File: src/rtl/ccc_cfg_pkg.sv
// Shared types and constants for the CCC reconfiguration controller: FSM states,
// profile entry layout and the fixed 4-profile register table.
package ccc_cfg_pkg;

   localparam int APB_AW   = 6;
   localparam int APB_DW   = 8;
   localparam int N_PROF   = 4;
   localparam int MAX_REGS = 8;

   typedef enum logic [3:0] {
      IDLE, BYPASS, ARST, WR_SETUP, WR_ACCESS, RD_SETUP, RD_ACCESS,
      RELEASE, WAIT_LOCK, SWITCH, FAIL
   } state_t;

   typedef struct packed {
      logic [APB_AW-1:0] addr;
      logic [APB_DW-1:0] data;
      logic [APB_DW-1:0] mask;
   } cfg_entry_t;

   typedef cfg_entry_t [N_PROF-1:0][MAX_REGS-1:0] cfg_table_t;

   // Profile p occupies addresses p*16+i; data is 0x11*(i+1) with p in the top two bits.
   // Profiles 1 and 3 only verify one nibble on readback.
   function automatic cfg_table_t build_table();
      cfg_table_t t;
      for (int p = 0; p < N_PROF; p++) begin
         for (int i = 0; i < MAX_REGS; i++) begin
            t[p][i].addr = APB_AW'(p * 16 + i);
            t[p][i].data = 8'(17 * (i + 1)) ^ {2'(p), 6'b0};
            t[p][i].mask = (p == 1) ? 8'h0F : (p == 3) ? 8'hF0 : 8'hFF;
         end
      end
      return t;
   endfunction

   localparam cfg_table_t CFG_TABLE = build_table();

endpackage

File: src/rtl/ccc_cfg_rom.sv
// Combinational profile table lookup; indices at or beyond N_REGS return zero.
module ccc_cfg_rom
   import ccc_cfg_pkg::*;
#(
   parameter int N_REGS = 8,
   localparam int IW    = $clog2(N_REGS + 1)
) (
   input  logic [1:0]    profile,
   input  logic [IW-1:0] index,
   output cfg_entry_t    entry
);

   localparam int TIW = $clog2(MAX_REGS);

   always_comb begin
      entry = '0;
      if (index < IW'(N_REGS))
         entry = CFG_TABLE[profile][TIW'(index)];
   end

endmodule

File: src/rtl/ccc_reconfig_ctrl.sv
// CCC PLL reconfiguration sequencer: bypass the clock, hold the PLL in reset, write and
// verify a register profile over APB, release reset, wait for stable lock, switch back.
module ccc_reconfig_ctrl
   import ccc_cfg_pkg::*;
#(
   parameter int N_REGS       = 8,
   parameter int ARST_CYCLES  = 16,
   parameter int LOCK_STABLE  = 8,
   parameter int LOCK_TIMEOUT = 4096
) (
   input  logic              PCLK,
   input  logic              RESET,
   input  logic              START,
   input  logic [1:0]        CFG_SEL,
   input  logic              LOCK,
   output logic              BUSY,
   output logic              DONE,
   output logic              ERR,
   output logic              PSEL,
   output logic              PENABLE,
   output logic              PWRITE,
   output logic [APB_AW-1:0] PADDR,
   output logic [APB_DW-1:0] PWDATA,
   input  logic [APB_DW-1:0] PRDATA,
   output logic              PLL_ARST_N,
   output logic              NGMUX_SEL,
   output logic              GL_VALID
);

   localparam int BYPASS_CYCLES = 4;
   localparam int CMAX = (ARST_CYCLES > BYPASS_CYCLES) ? ARST_CYCLES : BYPASS_CYCLES;
   localparam int IW   = $clog2(N_REGS + 1);
   localparam int CW   = $clog2(CMAX + 1);
   localparam int SW   = $clog2(LOCK_STABLE + 1);
   localparam int TW   = $clog2(LOCK_TIMEOUT + 1);
   localparam logic [IW-1:0] LAST = IW'(N_REGS - 1);

   state_t          state;
   logic [1:0]      cfg;
   logic [IW-1:0]   idx, lk_idx;
   logic [CW-1:0]   cnt;
   logic [SW-1:0]   scnt, scnt_n;
   logic [TW-1:0]   tcnt, tcnt_n;
   logic [APB_DW-1:0] rd_mask;
   logic            rd_bad;
   cfg_entry_t      entry;

   // The APB outputs are registered, so the table is addressed with the entry the
   // next setup cycle will present rather than the one currently on the bus.
   always_comb begin
      lk_idx = idx;
      if (state == WR_ACCESS)
         lk_idx = (idx == LAST) ? '0 : idx + 1'b1;
      else if (state == RD_ACCESS && idx != LAST)
         lk_idx = idx + 1'b1;
      scnt_n = LOCK ? ((scnt == SW'(LOCK_STABLE)) ? scnt : scnt + 1'b1) : '0;
      tcnt_n = (tcnt == TW'(LOCK_TIMEOUT)) ? tcnt : tcnt + 1'b1;
      rd_bad = |((PRDATA ^ PWDATA) & rd_mask);
   end

   ccc_cfg_rom #(.N_REGS(N_REGS)) u_rom (
      .profile (cfg),
      .index   (lk_idx),
      .entry   (entry)
   );

   always_ff @(posedge PCLK) begin
      if (RESET) begin
         state      <= IDLE;
         cfg        <= '0;
         idx        <= '0;
         cnt        <= '0;
         scnt       <= '0;
         tcnt       <= '0;
         rd_mask    <= '0;
         BUSY       <= 1'b0;
         DONE       <= 1'b0;
         ERR        <= 1'b0;
         PSEL       <= 1'b0;
         PENABLE    <= 1'b0;
         PWRITE     <= 1'b0;
         PADDR      <= '0;
         PWDATA     <= '0;
         PLL_ARST_N <= 1'b1;
         NGMUX_SEL  <= 1'b0;
         GL_VALID   <= 1'b0;
      end else begin
         DONE     <= 1'b0;
         GL_VALID <= (state == IDLE) && LOCK;
         case (state)
            IDLE, FAIL: if (START) begin
               cfg       <= CFG_SEL;
               ERR       <= 1'b0;
               BUSY      <= 1'b1;
               NGMUX_SEL <= 1'b1;
               cnt       <= '0;
               state     <= BYPASS;
            end
            BYPASS: if (cnt == CW'(BYPASS_CYCLES - 1)) begin
               cnt        <= '0;
               idx        <= '0;
               PLL_ARST_N <= 1'b0;
               state      <= ARST;
            end else begin
               cnt <= (cnt == CW'(CMAX)) ? cnt : cnt + 1'b1;
            end
            ARST: if (cnt == CW'(ARST_CYCLES - 1)) begin
               PSEL   <= 1'b1;
               PWRITE <= 1'b1;
               PADDR  <= entry.addr;
               PWDATA <= entry.data;
               state  <= WR_SETUP;
            end else begin
               cnt <= (cnt == CW'(CMAX)) ? cnt : cnt + 1'b1;
            end
            WR_SETUP: begin
               PENABLE <= 1'b1;
               state   <= WR_ACCESS;
            end
            WR_ACCESS: begin
               PENABLE <= 1'b0;
               PADDR   <= entry.addr;
               PWDATA  <= entry.data;
               idx     <= lk_idx;
               if (idx == LAST) begin
                  PWRITE  <= 1'b0;
                  rd_mask <= entry.mask;
                  state   <= RD_SETUP;
               end else begin
                  state <= WR_SETUP;
               end
            end
            RD_SETUP: begin
               PENABLE <= 1'b1;
               state   <= RD_ACCESS;
            end
            RD_ACCESS: begin
               PENABLE <= 1'b0;
               if (rd_bad) begin
                  PSEL      <= 1'b0;
                  ERR       <= 1'b1;
                  BUSY      <= 1'b0;
                  NGMUX_SEL <= 1'b1;
                  state     <= FAIL;
               end else if (idx == LAST) begin
                  PSEL       <= 1'b0;
                  PLL_ARST_N <= 1'b1;
                  state      <= RELEASE;
               end else begin
                  idx     <= lk_idx;
                  PADDR   <= entry.addr;
                  PWDATA  <= entry.data;
                  rd_mask <= entry.mask;
                  state   <= RD_SETUP;
               end
            end
            RELEASE: begin
               scnt  <= '0;
               tcnt  <= '0;
               state <= WAIT_LOCK;
            end
            WAIT_LOCK: begin
               scnt <= scnt_n;
               tcnt <= tcnt_n;
               // Stability is tested first so it wins a same-cycle tie with the timeout.
               if (scnt_n == SW'(LOCK_STABLE)) begin
                  NGMUX_SEL <= 1'b0;
                  DONE      <= 1'b1;
                  BUSY      <= 1'b0;
                  state     <= SWITCH;
               end else if (tcnt_n == TW'(LOCK_TIMEOUT)) begin
                  ERR        <= 1'b1;
                  BUSY       <= 1'b0;
                  PLL_ARST_N <= 1'b0;
                  state      <= FAIL;
               end
            end
            SWITCH:  state <= IDLE;
            default: state <= IDLE;
         endcase
      end
   end

endmodule

File: config.mk
export PLATFORM = asap7
export DESIGN_NAME = ccc_reconfig_ctrl
export DESIGN_NICKNAME = d
export VERILOG_FILES = /design/src/rtl/ccc_cfg_pkg.sv /design/src/rtl/ccc_cfg_rom.sv /design/src/rtl/ccc_reconfig_ctrl.sv
export SDC_FILE = /design/constraint.sdc
export NUM_CORES = 1
export LEC_CHECK = 0
export BUFFER_PORTS_ARGS = -buffer_cell BUFx2_ASAP7_75t_R
export CAP_MARGIN = 20
export CORE_MARGIN = 1
export CORE_UTILIZATION = 64
export CORNER = WC
export CTS_CLUSTER_SIZE = 30
export DETAILED_ROUTE_END_ITERATION = 8
export PLACE_DENSITY = 0.95
export SLEW_MARGIN = 20
export SYNTH_ARGS = -nofsm -noshare
export SYNTH_HDL_FRONTEND = slang
export SYNTH_SLANG_ARGS = --single-unit
File: constraint.sdc
# times in ps, capacitances in fF
create_clock -name PCLK -period 970 [get_ports PCLK]
set_input_delay 194 -clock PCLK [delete_from_list [all_inputs] [get_ports PCLK]]
set_output_delay 194 -clock PCLK [all_outputs]
set_load 5 [all_outputs]
After elaboration in Yosys (flattened, before gate mapping)
Index checks and enable logic that the tools add are counted.

storage, ports and cells
  flip-flop bits (word level) = 63
  input bits = 14
  logic and storage cells = 157

operators by class
  add/subtract/negate cells = 4
  order comparisons = 3
  eq/ne operators = 32
  multiplexer cells = 67
  bitwise operators = 3
  reductions and logical operators = 30

operators with widths
  kind                                                  count
  binary-select mux 176 bit (select 2 bit)              1
  two-way mux 176 bit                                   1
  binary-select mux 22 bit (select 3 bit)               1
  two-way mux 4 bit                                     14
  two-way mux 8 bit                                     6
  two-way mux 22 bit                                    2
  one-hot mux 4 bit (9 select lines)                    1
  equality test 13 bit (second input constant)          2
  one-hot mux 13 bit (2 select lines)                   1
  one-hot mux 8 bit (3 select lines)                    1
  AND reduction 4 bit                                   6
  inequality test 2 bit (second input constant)         11
  equality test 4 x 3 -> 1 bit (second input constant)  5
  two-way mux 5 bit                                     4
  two-way mux 6 bit                                     3
  one-hot mux 6 bit (3 select lines)                    1
  two-way mux 1 bit                                     17
  equality test 4 bit (second input constant)           4
  one-hot mux 8 bit (2 select lines)                    1
  one-hot mux 5 bit (3 select lines)                    1
  nonzero test 3 bit                                    5
  adder 13 x 1 -> 13 bit (second input constant)        1
  two-way mux 13 bit                                    1
  one-hot mux 1 bit (3 select lines)                    4
  other kinds (30)                                      45

Logic depth before layout (Yosys ltp)
Gate-level depths: netlist (run 1).

  depth after elaboration = 10
  gate-level depth with buffers = 9

Modules after synthesis
Synthesis (run 1) repeated with hierarchy kept, for this count alone.

second synthesis, totals
  cells, all modules = 468
  area total of the unflattened synthesis = 57.372 µm²

by module, submodules not included
  module             times used  cells each  area an instance (µm²)
  ccc_reconfig_ctrl  1           436         54.340
  ccc_cfg_rom        1           32          3.033

Worst setup path after synthesis (run 1)
OpenSTA, ideal clock, no wires.

  path kind = input-to-reg
  start point = input PRDATA[3]
  end point = register PADDR[1]
  library setup time = 28.8 ps
  arrival time = 523.2 ps
  setup slack = 418.0 ps
  stages = 7
  path through = XNOR2x2 -> OR4x1 -> AOI221x1 -> AO21x1 -> BUFx2 -> AND4x1 -> AO21x1

between the ends
  word-level cells in the longest chain between the ends = 5

ends and longest elaborated chain
  what                             RTL line                  source
  start, declared                  ccc_reconfig_ctrl.sv:24   input logic [APB_DW-1:0] PRDATA,
  bitwise XOR 8 bit                ccc_reconfig_ctrl.sv:58   rd_bad = |((PRDATA ^ PWDATA) & rd_mask);
  bitwise AND 8 bit                ccc_reconfig_ctrl.sv:58
  OR reduction 8 bit               ccc_reconfig_ctrl.sv:58
  inequality test 2 bit (no line)  -
  AND reduction 4 bit (no line)    -
  end signal, assigned             ccc_reconfig_ctrl.sv:110  PADDR <= entry.addr;
  end signal, assigned             ccc_reconfig_ctrl.sv:122  PADDR <= entry.addr;
  end signal, assigned             ccc_reconfig_ctrl.sv:151  PADDR <= entry.addr;
  end, declared                    ccc_reconfig_ctrl.sv:22   output logic [APB_AW-1:0] PADDR,

No other way between the ends.
A chain may end at the register's enable or synchronous reset.

Worst setup path after layout (run 1)
  start point = register state[1]
  end point = register PADDR[1]

between the ends
  word-level cells in the longest chain between the ends = 10

ends and longest elaborated chain
  what                                      RTL line                                          source
  start, declared                           ccc_reconfig_ctrl.sv:38                           state_t state;
  start signal, assigned                    ccc_reconfig_ctrl.sv:69                           state <= IDLE;
  start signal, assigned                    ccc_reconfig_ctrl.sv:97                           state <= BYPASS;
  start signal, assigned                    ccc_reconfig_ctrl.sv:103                          state <= ARST;
  equality test 4 x 3 -> 1 bit              ccc_reconfig_ctrl.sv:54, ccc_reconfig_ctrl.sv:90
  logical AND 1 bit                         ccc_reconfig_ctrl.sv:54                           else if (state == RD_ACCESS && idx != LAST)
  two-way mux 4 bit                         ccc_reconfig_ctrl.sv:54
  two-way mux 4 bit                         ccc_reconfig_ctrl.sv:52                           if (state == WR_ACCESS)
  binary-select mux 22 bit (select 3 bit)   ccc_cfg_rom.sv:18                                 entry = CFG_TABLE[profile][TIW'(index)];
  two-way mux 22 bit (implied by the code)  ccc_cfg_rom.sv:18
  two-way mux 22 bit                        ccc_cfg_rom.sv:17                                 if (index < IW'(N_REGS))
  two-way mux 6 bit                         ccc_reconfig_ctrl.sv:145                          end else if (idx == LAST) begin
  two-way mux 6 bit                         ccc_reconfig_ctrl.sv:139                          if (rd_bad) begin
  one-hot mux 6 bit (3 select lines)        ccc_reconfig_ctrl.sv:90                           case (state)

Several ways; a longest one is shown, not always the timed one. The select of a mux whose other input is x is not followed.

==> key figures, run 1 <==
Placement
  – Post-DP HPWL: a little under 700 µm
  – RD Place Congestion: 0.5819
  – IO buf count: 35
  – Pre-CTS setup slack: approximately 340 ps

Detailed routing
  – DRC Markers: 0
  – Post-DRT Antenna Nets: 0
  – M3 WL post-DR: ~480 µm
  – Wl on M2: 293 µm
  – M4 Routed Length: roughly 90 µm
  – First-pass DRT Iterations: 4
  – Routed vias: between 3000 and 4000
  – 1st-iter DRT viols: 89
  – Drt total wl: 884 µm
  – Drt wl/cell: ~1.8 µm
  – Drt via density: 7.290

Clocking
  – H-tree depth: 2
  – Max clock buf depth: 2
  – CTS Buf Count: 5
  – CTS tree: built
  – Root Buffer: BUFx2
  – Clock latency at the later pin of the worst-skew pair: between 80 and 90 ps
  – Hold buffer count at CTS: 0
  – Clock-pin slew on the worst setup and hold paths: 74 ps
  – Post-CTS Repair Setup Buffers: 0
  – CTS resizes: 0
  – Clock sink count: 54

STA
  – Worst-Margin Slew: approximately 200 ps
  – Slew Viols, Final: 0
  – Setup clock skew after layout: approximately 11 ps
  – Fmax: approximately 1800 MHz
  – Slew HR: 0.3603
  – Final setup viols: 0
  – RSZ-0062 raised after global routing: false
  – Post-route setup slack: around 410 ps
  – Fin crit share: 0.5722
  – Setup total negative slack: 0 ps
  – Final hold slack: slightly above 90 ps
  – Min cycle time layout: approximately 560 ps
  – Final hold violation count: 0

Critical path
  – Crit path from: state[1]
  – Reg2reg path depth: 6
  – Critical path endpoint: PADDR[1]
  – Startpoint types: register
  – Critical Path Sink Type: register
  – Critical R2R Capture: PADDR[1]
  – Reg-to-Reg Start: state[1]
  – CP arrival: ~620 ps
  – Worst path required time: approximately 1000 ps
  – WS Path Type: register to register
  – Crit-path max FO: 13
  – R2R setup slack: roughly 410 ps

Synthesis
  – Synth area leaders: DFFHQNx1 32%, AO21x1 6.1%, NOR2x1 5.7%, OR3x1 5.2%, AND3x1 4.6%
  – Distinct cells, synth: 32
  – Yosys top cell area share: 0.3207
  – Syn Std Cell Area: slightly below 50 µm²
  – Seq/Total Area, Yosys: 0.3207
  – Yosys reg bits: 54
  – Most frequent cells after synthesis: 54 x DFFHQNx1, 52 x INVx1, 34 x AO21x1
  – Count leader, synth: DFFHQNx1
  – Mean post-synth cell area: 0.1183 µm²
  – Synth area leader: DFFHQNx1
  – Most common flop cell mapped by yosys: DFFHQNx1
  – Async set or reset register ratio after synthesis: 0
  – Yosys warnings: 1
  – Syn nets: approximately 430
  – Cells after Synth: around 420

Global route
  – Vias in the first global route: approximately 3400
  – First-pass GRT wire length: 1.432 mm
  – GR Util All Layers: 0.09415
  – Grt total ovfl: 0
  – Pin count of the biggest net entering global routing: 21

Power and ir drop
  – Combinational share of power: 0.429
  – Total power divided by cell area: 3228 mW/mm²
  – VDD IR max: between 1000 and 1500 µV
  – Net Sw Power: approximately 0.063 mW
  – Internal power: between 0.1 and 0.15 mW
  – Sequential share of power: 0.420
  – Leakage power: roughly 660 nW
  – Clock network fraction of total power: 0.151
  – Power Total: 0.1677 mW
  – Sw frac: 0.3729

Die
  – Core area: approximately 75 µm²
  – FP Rows: 32
  – # IOs: 37
  – Initial cell density of the core: 0.6537
  – Die Ht: between 10 and 15 µm
  – Die Width: ~11 µm
  – Die area: about 120 µm²

Outcome
  – Status: complete, no violations

Final layout
  – Fraction of layout cells with a size suffix above 1: 0.2587
  – Fin util: 0.6916
  – Nets@finish: about 440
  – Fillers: 397
  – Ant diodes: 0
  – Syn-to-layout area delta: 5.791%

Worst hold path
  – Hold crit path type: register to register

Job
  – Max Cap Viol: 0
## final cells by class
| class | count | area (µm²) | share of cell area |
|---|---|---|---|
| clock buffers | 8 | 0.7582 | 0.01459 |
| inverters | 52 | 2.274 | 0.04378 |
| multi-input cells | 278 | 28.64 | 0.5512 |
| flip-flops and latches | 54 | 15.75 | 0.3031 |
| well taps | 64 | 1.866 | 0.03592 |
| tie cells | 1 | 0.04374 | 0.0008420 |
| repair buffers | 36 | 2.624 | 0.05052 |
## critical path: stages, from the launching register on
cell	delay (ps)
DFFHQNx1	165
INVx1	73
AND3x1	53
AOI221x1	57
AO21x1	91
AND4x1	66
AO21x1	27
## state kept, by name (all words and copies together) (netlist names), 2 cells and up
| register | count |
|---|---|
| PADDR | 5 |
| state | 4 |
| PWDATA | 6 |
| rd_mask | 2 |
| scnt | 4 |
| cfg | 2 |
| idx | 4 |
| tcnt | 13 |
| cnt | 5 |
## layout by cell type (no fill, tap or decap), types with 14 or more instances in the layout
master	instances
BUFx2	42
AND2x2	16
AOI21x1	18
OR3x1	29
AO21x1	34
INVx1	52
AND3x1	26
NOR2x1	32
NAND2x1	21
XNOR2x2	14
DFFHQNx1	54
## kinds of logic (layout without fill, tap and decap cells)
family	Yosys count	after routing	share of synthesized area
xor+xnor	14	14	0.04572
other cells	1	1	0.0008907
compound gates	102	102	0.2325
flops	54	54	0.3207
buf+inv	82	96	0.09531
simple gates	162	162	0.3049
## per-layer routing
metal / GRT usage / share of wire / up-vias
M3: 0.2168 / 0.54 / 234
M1: - / - / 1445
M5: 0.02311 / 0.026 / 0
M4: 0.01865 / 0.10 / 36
M7: 0 / 0 / -
M6: 0 / 0 / 0
M2: 0.1933 / 0.33 / 1879
## power by group through the flow
stage / registers (mW) / logic (mW) / clock network (mW)
2_1_floorplan: 0.0679 / 0.0718 / 0
3_3_place_gp: 0.0724 / 0.0700 / 0
3_5_place_dp: 0.0726 / 0.0712 / 0
4_1_cts: 0.0703 / 0.0715 / 0.0256
5_1_grt: 0.0710 / 0.0750 / 0.0268
6_report: 0.0704 / 0.0720 / 0.0253
## through the flow
step / std cells / instance area (µm²)
finish: 493 / 51.95
detailed placement: 485 / 51.19
global placement: 485 / 51.19
CTS: 493 / 51.95
global route: 493 / 51.95
floorplan: 415 / 49.11
## worst min-delay path by stage
stage | startpoint | end | slack (ps) | depth (start not counted)
4_1_cts | scnt[3] | scnt[3] | 92 | 1
2_1_floorplan | scnt[3] | scnt[3] | 87 | 1
3_5_place_dp | scnt[3] | scnt[3] | 92 | 1
5_1_grt | scnt[3] | scnt[3] | 96 | 1
6_report | scnt[3] | scnt[3] | 91 | 1
3_3_place_gp | scnt[3] | scnt[3] | 91 | 1
No activity file was read; power rests on OpenSTA's default activity.
==> run 2, diff against run 1 <==
--- a/config.mk
+++ b/config.mk
@@ -8,11 +8,11 @@
 export BUFFER_PORTS_ARGS = -buffer_cell BUFx2_ASAP7_75t_R
 export CAP_MARGIN = 20
 export CORE_MARGIN = 1
-export CORE_UTILIZATION = 64
+export CORE_UTILIZATION = 54
 export CORNER = WC
 export CTS_CLUSTER_SIZE = 30
 export DETAILED_ROUTE_END_ITERATION = 8
-export PLACE_DENSITY = 0.95
+export PLACE_DENSITY = 0.89
 export SLEW_MARGIN = 20
 export SYNTH_ARGS = -nofsm -noshare
 export SYNTH_HDL_FRONTEND = slang
==> constraint.sdc (replaced) <==
# times in ps, capacitances in fF
create_clock -name PCLK -period 510 [get_ports PCLK]
set_input_delay 102 -clock PCLK [delete_from_list [all_inputs] [get_ports PCLK]]
set_output_delay 102 -clock PCLK [all_outputs]
set_load 5 [all_outputs]
==> run 2 against run 1 <==
Against the previous run:
- final cell count rose by 4.9%
- largest cell class unchanged
- setup slack lost 390 ps
- design area is 2.6% higher
- non-clock buffer count increased by 19
- maximum frequency is 14% higher
- critical endpoint is now PWDATA[3]
==> key figures, run 2 (synthesized netlist as in run 1, its figures left out) <==
Die
  – # IOs: 37 (unchanged)
  – Die area: 133.1 µm² (+15%)
  – FP Rows: 35 (+9.4%)
  – Core area: 89.81 µm² (+20%)
  – Initial cell density of the core: 0.5467 (-0.1070)
  – Die Width: 11.54 µm (+7.2%)
  – Die Ht: 11.54 µm (+7.2%)

Final layout
  – Most frequent cells in the layout: 61 x BUFx2, 54 x DFFHQNx1, 52 x INVx1, 34 x AO21x1, 32 x NOR2x1
  – Most common cell after layout, fill and taps aside: BUFx2
  – Max reg flops: 13 (unchanged)
  – Fillers: 446 (+12%)
  – Largest registers: tcnt x13, PWDATA x6
  – Multi-input logic area: 28.64 µm² (unchanged)
  – Post-route insts no fill: 517 (+4.9%)
  – Largest reg by FF count: tcnt
  – Nets@finish: 461 (+4.3%)
  – Syn-to-layout area delta: 8.493%
  – Ant diodes: 0 (unchanged)
  – Fraction of layout cells with a size suffix above 1: 0.2886 (+0.02985)
  – FF+latch area: 15.75 µm² (unchanged)

Global route
  – First-pass GRT wire length: 1.483 mm (+3.6%)
  – Vias in the first global route: 3435 (+2.2%)
  – GR Util All Layers: 0.08149 (-0.01266)
  – Pin count of the biggest net entering global routing: 38 (+81%)
  – Grt total ovfl: 0 (unchanged)

Outcome
  – Status: complete, no violations

Power and ir drop
  – Leakage power: 685.2 nW (+3.6%)
  – VDD IR max: 2135 µV (+88%)
  – Total power divided by cell area: 5901 mW/mm² (+83%)

Clocking
  – Root Buffer: BUFx2
  – CTS tree: built
  – Clock-pin slew on the worst setup and hold paths: 68 ps (-5 ps)
  – CTS Buf Count: 5 (unchanged)
  – Clock sink count: 54 (unchanged)
  – CTS resizes: 0 (unchanged)
  – Max clock buf depth: 2 (unchanged)
  – Post-CTS Repair Setup Buffers: 0 (unchanged)
  – Hold buffer count at CTS: 0 (unchanged)
  – H-tree depth: 2 (unchanged)
  – Clock latency at the later pin of the worst-skew pair: 86 ps (-2 ps)

Detailed routing
  – Drt via density: 6.957 (-4.6%)
  – Post-DRT Antenna Nets: 0 (unchanged)
  – Routed vias: 3597 (+0.083%)
  – DRC Markers: 0 (unchanged)
  – First-pass DRT Iterations: 3 (-1)
  – 1st-iter DRT viols: 73 (-18%)
  – Drt total wl: 881 µm (-0.34%)
  – Drt wl/cell: 1.704 µm (-5.0%)
  – M4 Routed Length: 65 µm (-28%)
  – Wl on M2: 324 µm (+11%)
  – M3 WL post-DR: 472 µm (-0.84%)

STA
  – Setup clock skew after layout: 9.006 ps (-1.739 ps)
  – Setup total negative slack: 0 ps (unchanged)
  – Final hold slack: 39.06 ps (-52.30 ps)
  – RSZ-0062 raised after global routing: false
  – Worst-Margin Slew: 229.6 ps (+24.93 ps)
  – Final setup viols: 0 (unchanged)
  – Post-route setup slack: 24.57 ps (-390.4 ps)
  – Fmax: 2060 MHz (+14%)
  – Slew Viols, Final: 0 (unchanged)
  – Fin crit share: 0.9518 (+0.3796)
  – Final hold violation count: 0 (unchanged)
  – Slew HR: 0.2824 (-0.07791)
  – Min cycle time layout: 485.4 ps (-69.60 ps)

Critical path
  – Critical Path Sink Type: register
  – Crit-path max FO: 10 (-3)
  – Worst path required time: 576 ps (-460 ps)
  – Startpoint types: register
  – CP arrival: 551 ps (-69 ps)
  – WS Path Type: register to register

Placement
  – Dpl cells: 510 (+5.2%)
  – Pre-CTS setup slack: 25.82 ps (-310.6 ps)
  – IO buf count: 35 (unchanged)
  – RD Place Congestion: 0.5606 (-3.7%)
  – Post-DP HPWL: 680.4 µm (-1.3%)

Job
  – Max Cap Viol: 0 (unchanged)

Worst hold path
  – Hold crit path type: input pin to register
-- run 2: metrics by stage --
| step | instance area, µm² | power (mW) | utilization |
|---|---|---|---|
| detailed placement | 52.77 | 0.2779 | 0.5875 |
| global placement | 52.77 | 0.2755 | 0.5875 |
| global route | 53.28 | 0.3244 | 0.5932 |
| CTS | 53.28 | 0.3136 | 0.5932 |
| floorplan | 49.11 | 0.2650 | - |
| finish | 53.28 | 0.3144 | 0.5932 |
-- run 2: routing by layer --
layer / vias up / GRT usage / share of wire
M5: 0 / 0.01610 / 0.022
M1: 1482 / - / -
M6: 0 / 0 / 0
M3: 182 / 0.1840 / 0.54
M4: 28 / 0.01794 / 0.074
M7: - / 0 / 0
M2: 1905 / 0.1732 / 0.37
-- run 2: final timing paths --
| check | depth (start not counted) | slack [ps] | start | endpoint |
|---|---|---|---|---|
| max | 7 | 25 | state[1] | PWDATA[3] |
| max reg2reg | 7 | 25 | state[1] | PWDATA[3] |
| min | 2 | 39 | LOCK | GL_VALID |
| min reg2reg | 1 | 90 | scnt[3] | scnt[3] |
-- run 2: cell type report --
cell class,count,area share
tap,70,0.03831
tie,1,0.0008210
timing repair buffer,55,0.07553
multi-input combinational,278,0.5375
inverter,52,0.04269
sequential,54,0.2956
clock buffer,7,0.009579
-- run 2: worst max-delay path, cell delays in order, from the launching register on --
cell and delay [ps]:
DFFHQNx1 131, INVx1 64, AND3x1 66, AOI221x1 34, BUFx2 47, NAND2x1 30
AND2x2 58, AO21x1 34
-- run 2: report_power, final --
group	switching, mW	internal (mW)	leakage (nW)
combinational	0.0801	0.0667	540
sequential	0.0112	0.117	139
clock	0.0281	0.0109	6.60
total	0.119	0.194	685
==> run 3, diff against run 2 <==
==> constraint.sdc (replaced) <==
# times in ps, capacitances in fF
create_clock -name PCLK -period 420 [get_ports PCLK]
set_input_delay 84 -clock PCLK [delete_from_list [all_inputs] [get_ports PCLK]]
set_output_delay 84 -clock PCLK [all_outputs]
set_load 5 [all_outputs]
==> run 3 against run 2 <==
Against the previous run:
- the run now ends with negative setup slack unresolved
- setup slack got worse by 53 ps
- sequential power grew 20%
- maximum frequency increased by 8.3%
- power up 40%
- hold slack lost 23 ps
- via count grew 8.9%
- highest routed layer unchanged
==> key figures, run 3 (synthesized netlist as in run 1, its figures left out) <==
Critical path
  – Critical R2R Capture: cnt[2]
  – Reg-to-Reg Start: state[2]
  – Critical path endpoint: cnt[2]
  – WS Path Type: register to register
  – R2R setup slack: -28 ps (-53 ps)
  – Reg2reg path depth: 6 (-1)
  – Crit path from: state[2]
  – Startpoint types: register
  – Worst path required time: 483 ps (-92 ps)
  – Critical Path Sink Type: register
  – CP arrival: 511 ps (-40 ps)
  – Crit-path max FO: 6 (-4)

STA
  – Final hold violation count: 0 (unchanged)
  – Slew Viols, Final: 0 (unchanged)
  – Setup clock skew after layout: 10.56 ps (+1.554 ps)
  – Post-route setup slack: -28.04 ps (-52.61 ps)
  – RSZ-0062 raised after global routing: true
  – Fin crit share: 1.067 (+0.1149)
  – Min cycle time layout: 448.0 ps (-37.39 ps)
  – Worst-Margin Slew: 140.6 ps (-89.05 ps)
  – Final setup viols: 35 (+35)
  – Fmax: 2232 MHz (+8.3%)
  – Slew HR: 0.5606 (+0.2783)
  – Final hold slack: 15.70 ps (-23.36 ps)

Die
  – # IOs: 37 (unchanged)
  – Die area: 133.1 µm² (unchanged)
  – Die Width: 11.54 µm (unchanged)
  – Initial cell density of the core: 0.5467 (unchanged)
  – Die Ht: 11.54 µm (unchanged)
  – Core area: 89.81 µm² (unchanged)
  – FP Rows: 35 (unchanged)

Final layout
  – Fin util: 0.6601 (+0.06688)
  – Largest registers: tcnt x13, PWDATA x6
  – Most common cell after layout, fill and taps aside: BUFx2
  – Max reg flops: 13 (unchanged)
  – Syn-to-layout area delta: 20.73%
  – Fillers: 407 (-8.7%)
  – Most frequent cells in the layout: 102 x BUFx2, 53 x DFFHQNx1, 50 x INVx1, 32 x AO21x1, 31 x NOR2x1
  – Multi-input logic area: 29.06 µm² (+1.5%)
  – Nets@finish: 524 (+14%)
  – FF+latch area: 15.76 µm² (about the same)
  – Largest reg by FF count: tcnt
  – Ant diodes: 0 (unchanged)
  – Fraction of layout cells with a size suffix above 1: 0.4012 (+0.1126)

Detailed routing
  – Drt total wl: 988 µm (+12%)
  – Routed vias: 3918 (+8.9%)
  – DRC Markers: 0 (unchanged)
  – 1st-iter DRT viols: 77 (+5.5%)
  – First-pass DRT Iterations: 4 (+1)
  – Post-DRT Antenna Nets: 0 (unchanged)
  – Drt via density: 6.744 (-3.1%)
  – Drt wl/cell: 1.701 µm (-0.21%)

Placement
  – IO buf count: 35 (unchanged)
  – Post-DP HPWL: 723.4 µm (+6.3%)
  – RD Place Congestion: 0.5735 (+2.3%)

Clocking
  – Clock-pin slew on the worst setup and hold paths: 75 ps (+7 ps)
  – H-tree depth: 2 (unchanged)
  – Clock sink count: 54 (unchanged)
  – Root Buffer: BUFx2
  – Clock latency at the later pin of the worst-skew pair: 89 ps (+3 ps)
  – Max clock buf depth: 2 (unchanged)
  – CTS Buf Count: 5 (unchanged)
  – CTS tree: built

Job
  – Max Cap Viol: 0 (unchanged)

Worst hold path
  – Cells on Worst Hold Path: 2 (unchanged)
  – Hold crit path type: input pin to register

Power and ir drop
  – Total power divided by cell area: 7423 mW/mm² (+26%)
  – VDD IR max: 2812 µV (+32%)
  – Leakage power: 834.1 nW (+22%)

Global route
  – Grt total ovfl: 0 (unchanged)
  – Vias in the first global route: 3675 (+7.0%)
  – GR Util All Layers: 0.08830 (+0.006812)
  – Pin count of the biggest net entering global routing: 38 (unchanged)
  – First-pass GRT wire length: 1.599 mm (+7.8%)

Outcome
  – Failing checks: negative setup slack
  – Status: complete, but fails checks
[run 3: cell count changes in the layout (fill, tap and decap cells not counted), moves of 2 or more]
cell	delta
BUFx2	+41
BUFx3	+14
BUFx6f	+5
AND3x1	-3
AND3x2	+3
AND2x2	-2
AND2x4	+2
AO21x1	-2
AO21x2	+2
BUFx10	+2
INVx1	-2
INVx2	+2
[run 3: where the power goes]
group          total (mW)  internal [mW]  switching, mW
clock              0.0632         0.0263         0.0369
combinational       0.223          0.113          0.109
sequential          0.154          0.142         0.0121
[run 3: cell type report]
| type | count | area share |
|---|---|---|
| Tap cell | 70 | 0.03443 |
| Clock inverter | 1 | 0.001230 |
| Inverter | 52 | 0.03886 |
| Timing Repair Buffer | 118 | 0.1557 |
| Tie cell | 1 | 0.0007378 |
| Multi-Input combinational cell | 278 | 0.4902 |
| Sequential cell | 54 | 0.2659 |
| Clock buffer | 7 | 0.01303 |
[run 3: layer usage]
metal / GRT usage / routed length [µm] / part of all wire / vias to the layer above
M7: 0 / 0 / 0 / -
M6: 0 / 0 / 0 / 0
M5: 0.01146 / 11 / 0.011 / 0
M4: 0.01973 / 96 / 0.097 / 19
M3: 0.2028 / 533 / 0.54 / 233
M2: 0.1886 / 346 / 0.35 / 2057
M1: - / - / - / 1609
[run 3: what timing repair did]
action,in CTS,in global routing
hold buffers,0,0
endpoints found under the setup margin,38,40
pin swaps,27,24
setup buffers,13,7
resized for setup,14,10
[run 3: through the flow]
| stage | setup WS, ps | setup TNS (ps) | total power, mW | std cells | instance area [µm²] |
|---|---|---|---|---|---|
| after floorplan | -62.76 | -409.4 | 0.3234 | 415 | 49.21 |
| after global placement | -20.68 | -286.3 | 0.3583 | 553 | 56.29 |
| after detailed placement | -22.72 | -393.0 | 0.3606 | 553 | 56.29 |
| after CTS | -21.59 | -412.6 | 0.4325 | 574 | 58.45 |
| after global routing | -35.46 | -870.6 | 0.4542 | 581 | 59.28 |
| final | -28.04 | -470.6 | 0.4400 | 581 | 59.28 |
[run 3: worst min path at each step]
| stage | startpoint | end | slack (ps) |
|---|---|---|---|
| CTS | LOCK | GL_VALID | 15 |
| global placement | scnt[3] | scnt[3] | 90 |
| finish | LOCK | GL_VALID | 16 |
| global route | LOCK | GL_VALID | 9 |
| floorplan | scnt[3] | scnt[3] | 87 |
| detailed placement | scnt[3] | scnt[3] | 90 |
[run 3: critical path, cell delays in order (launching register included)]
cell	delay, ps
DFFHQNx1	130
NAND2x1	45
OR3x1	56
OA21x2	40
OR4x1	70
OR4x1	60
AOI21x1	20
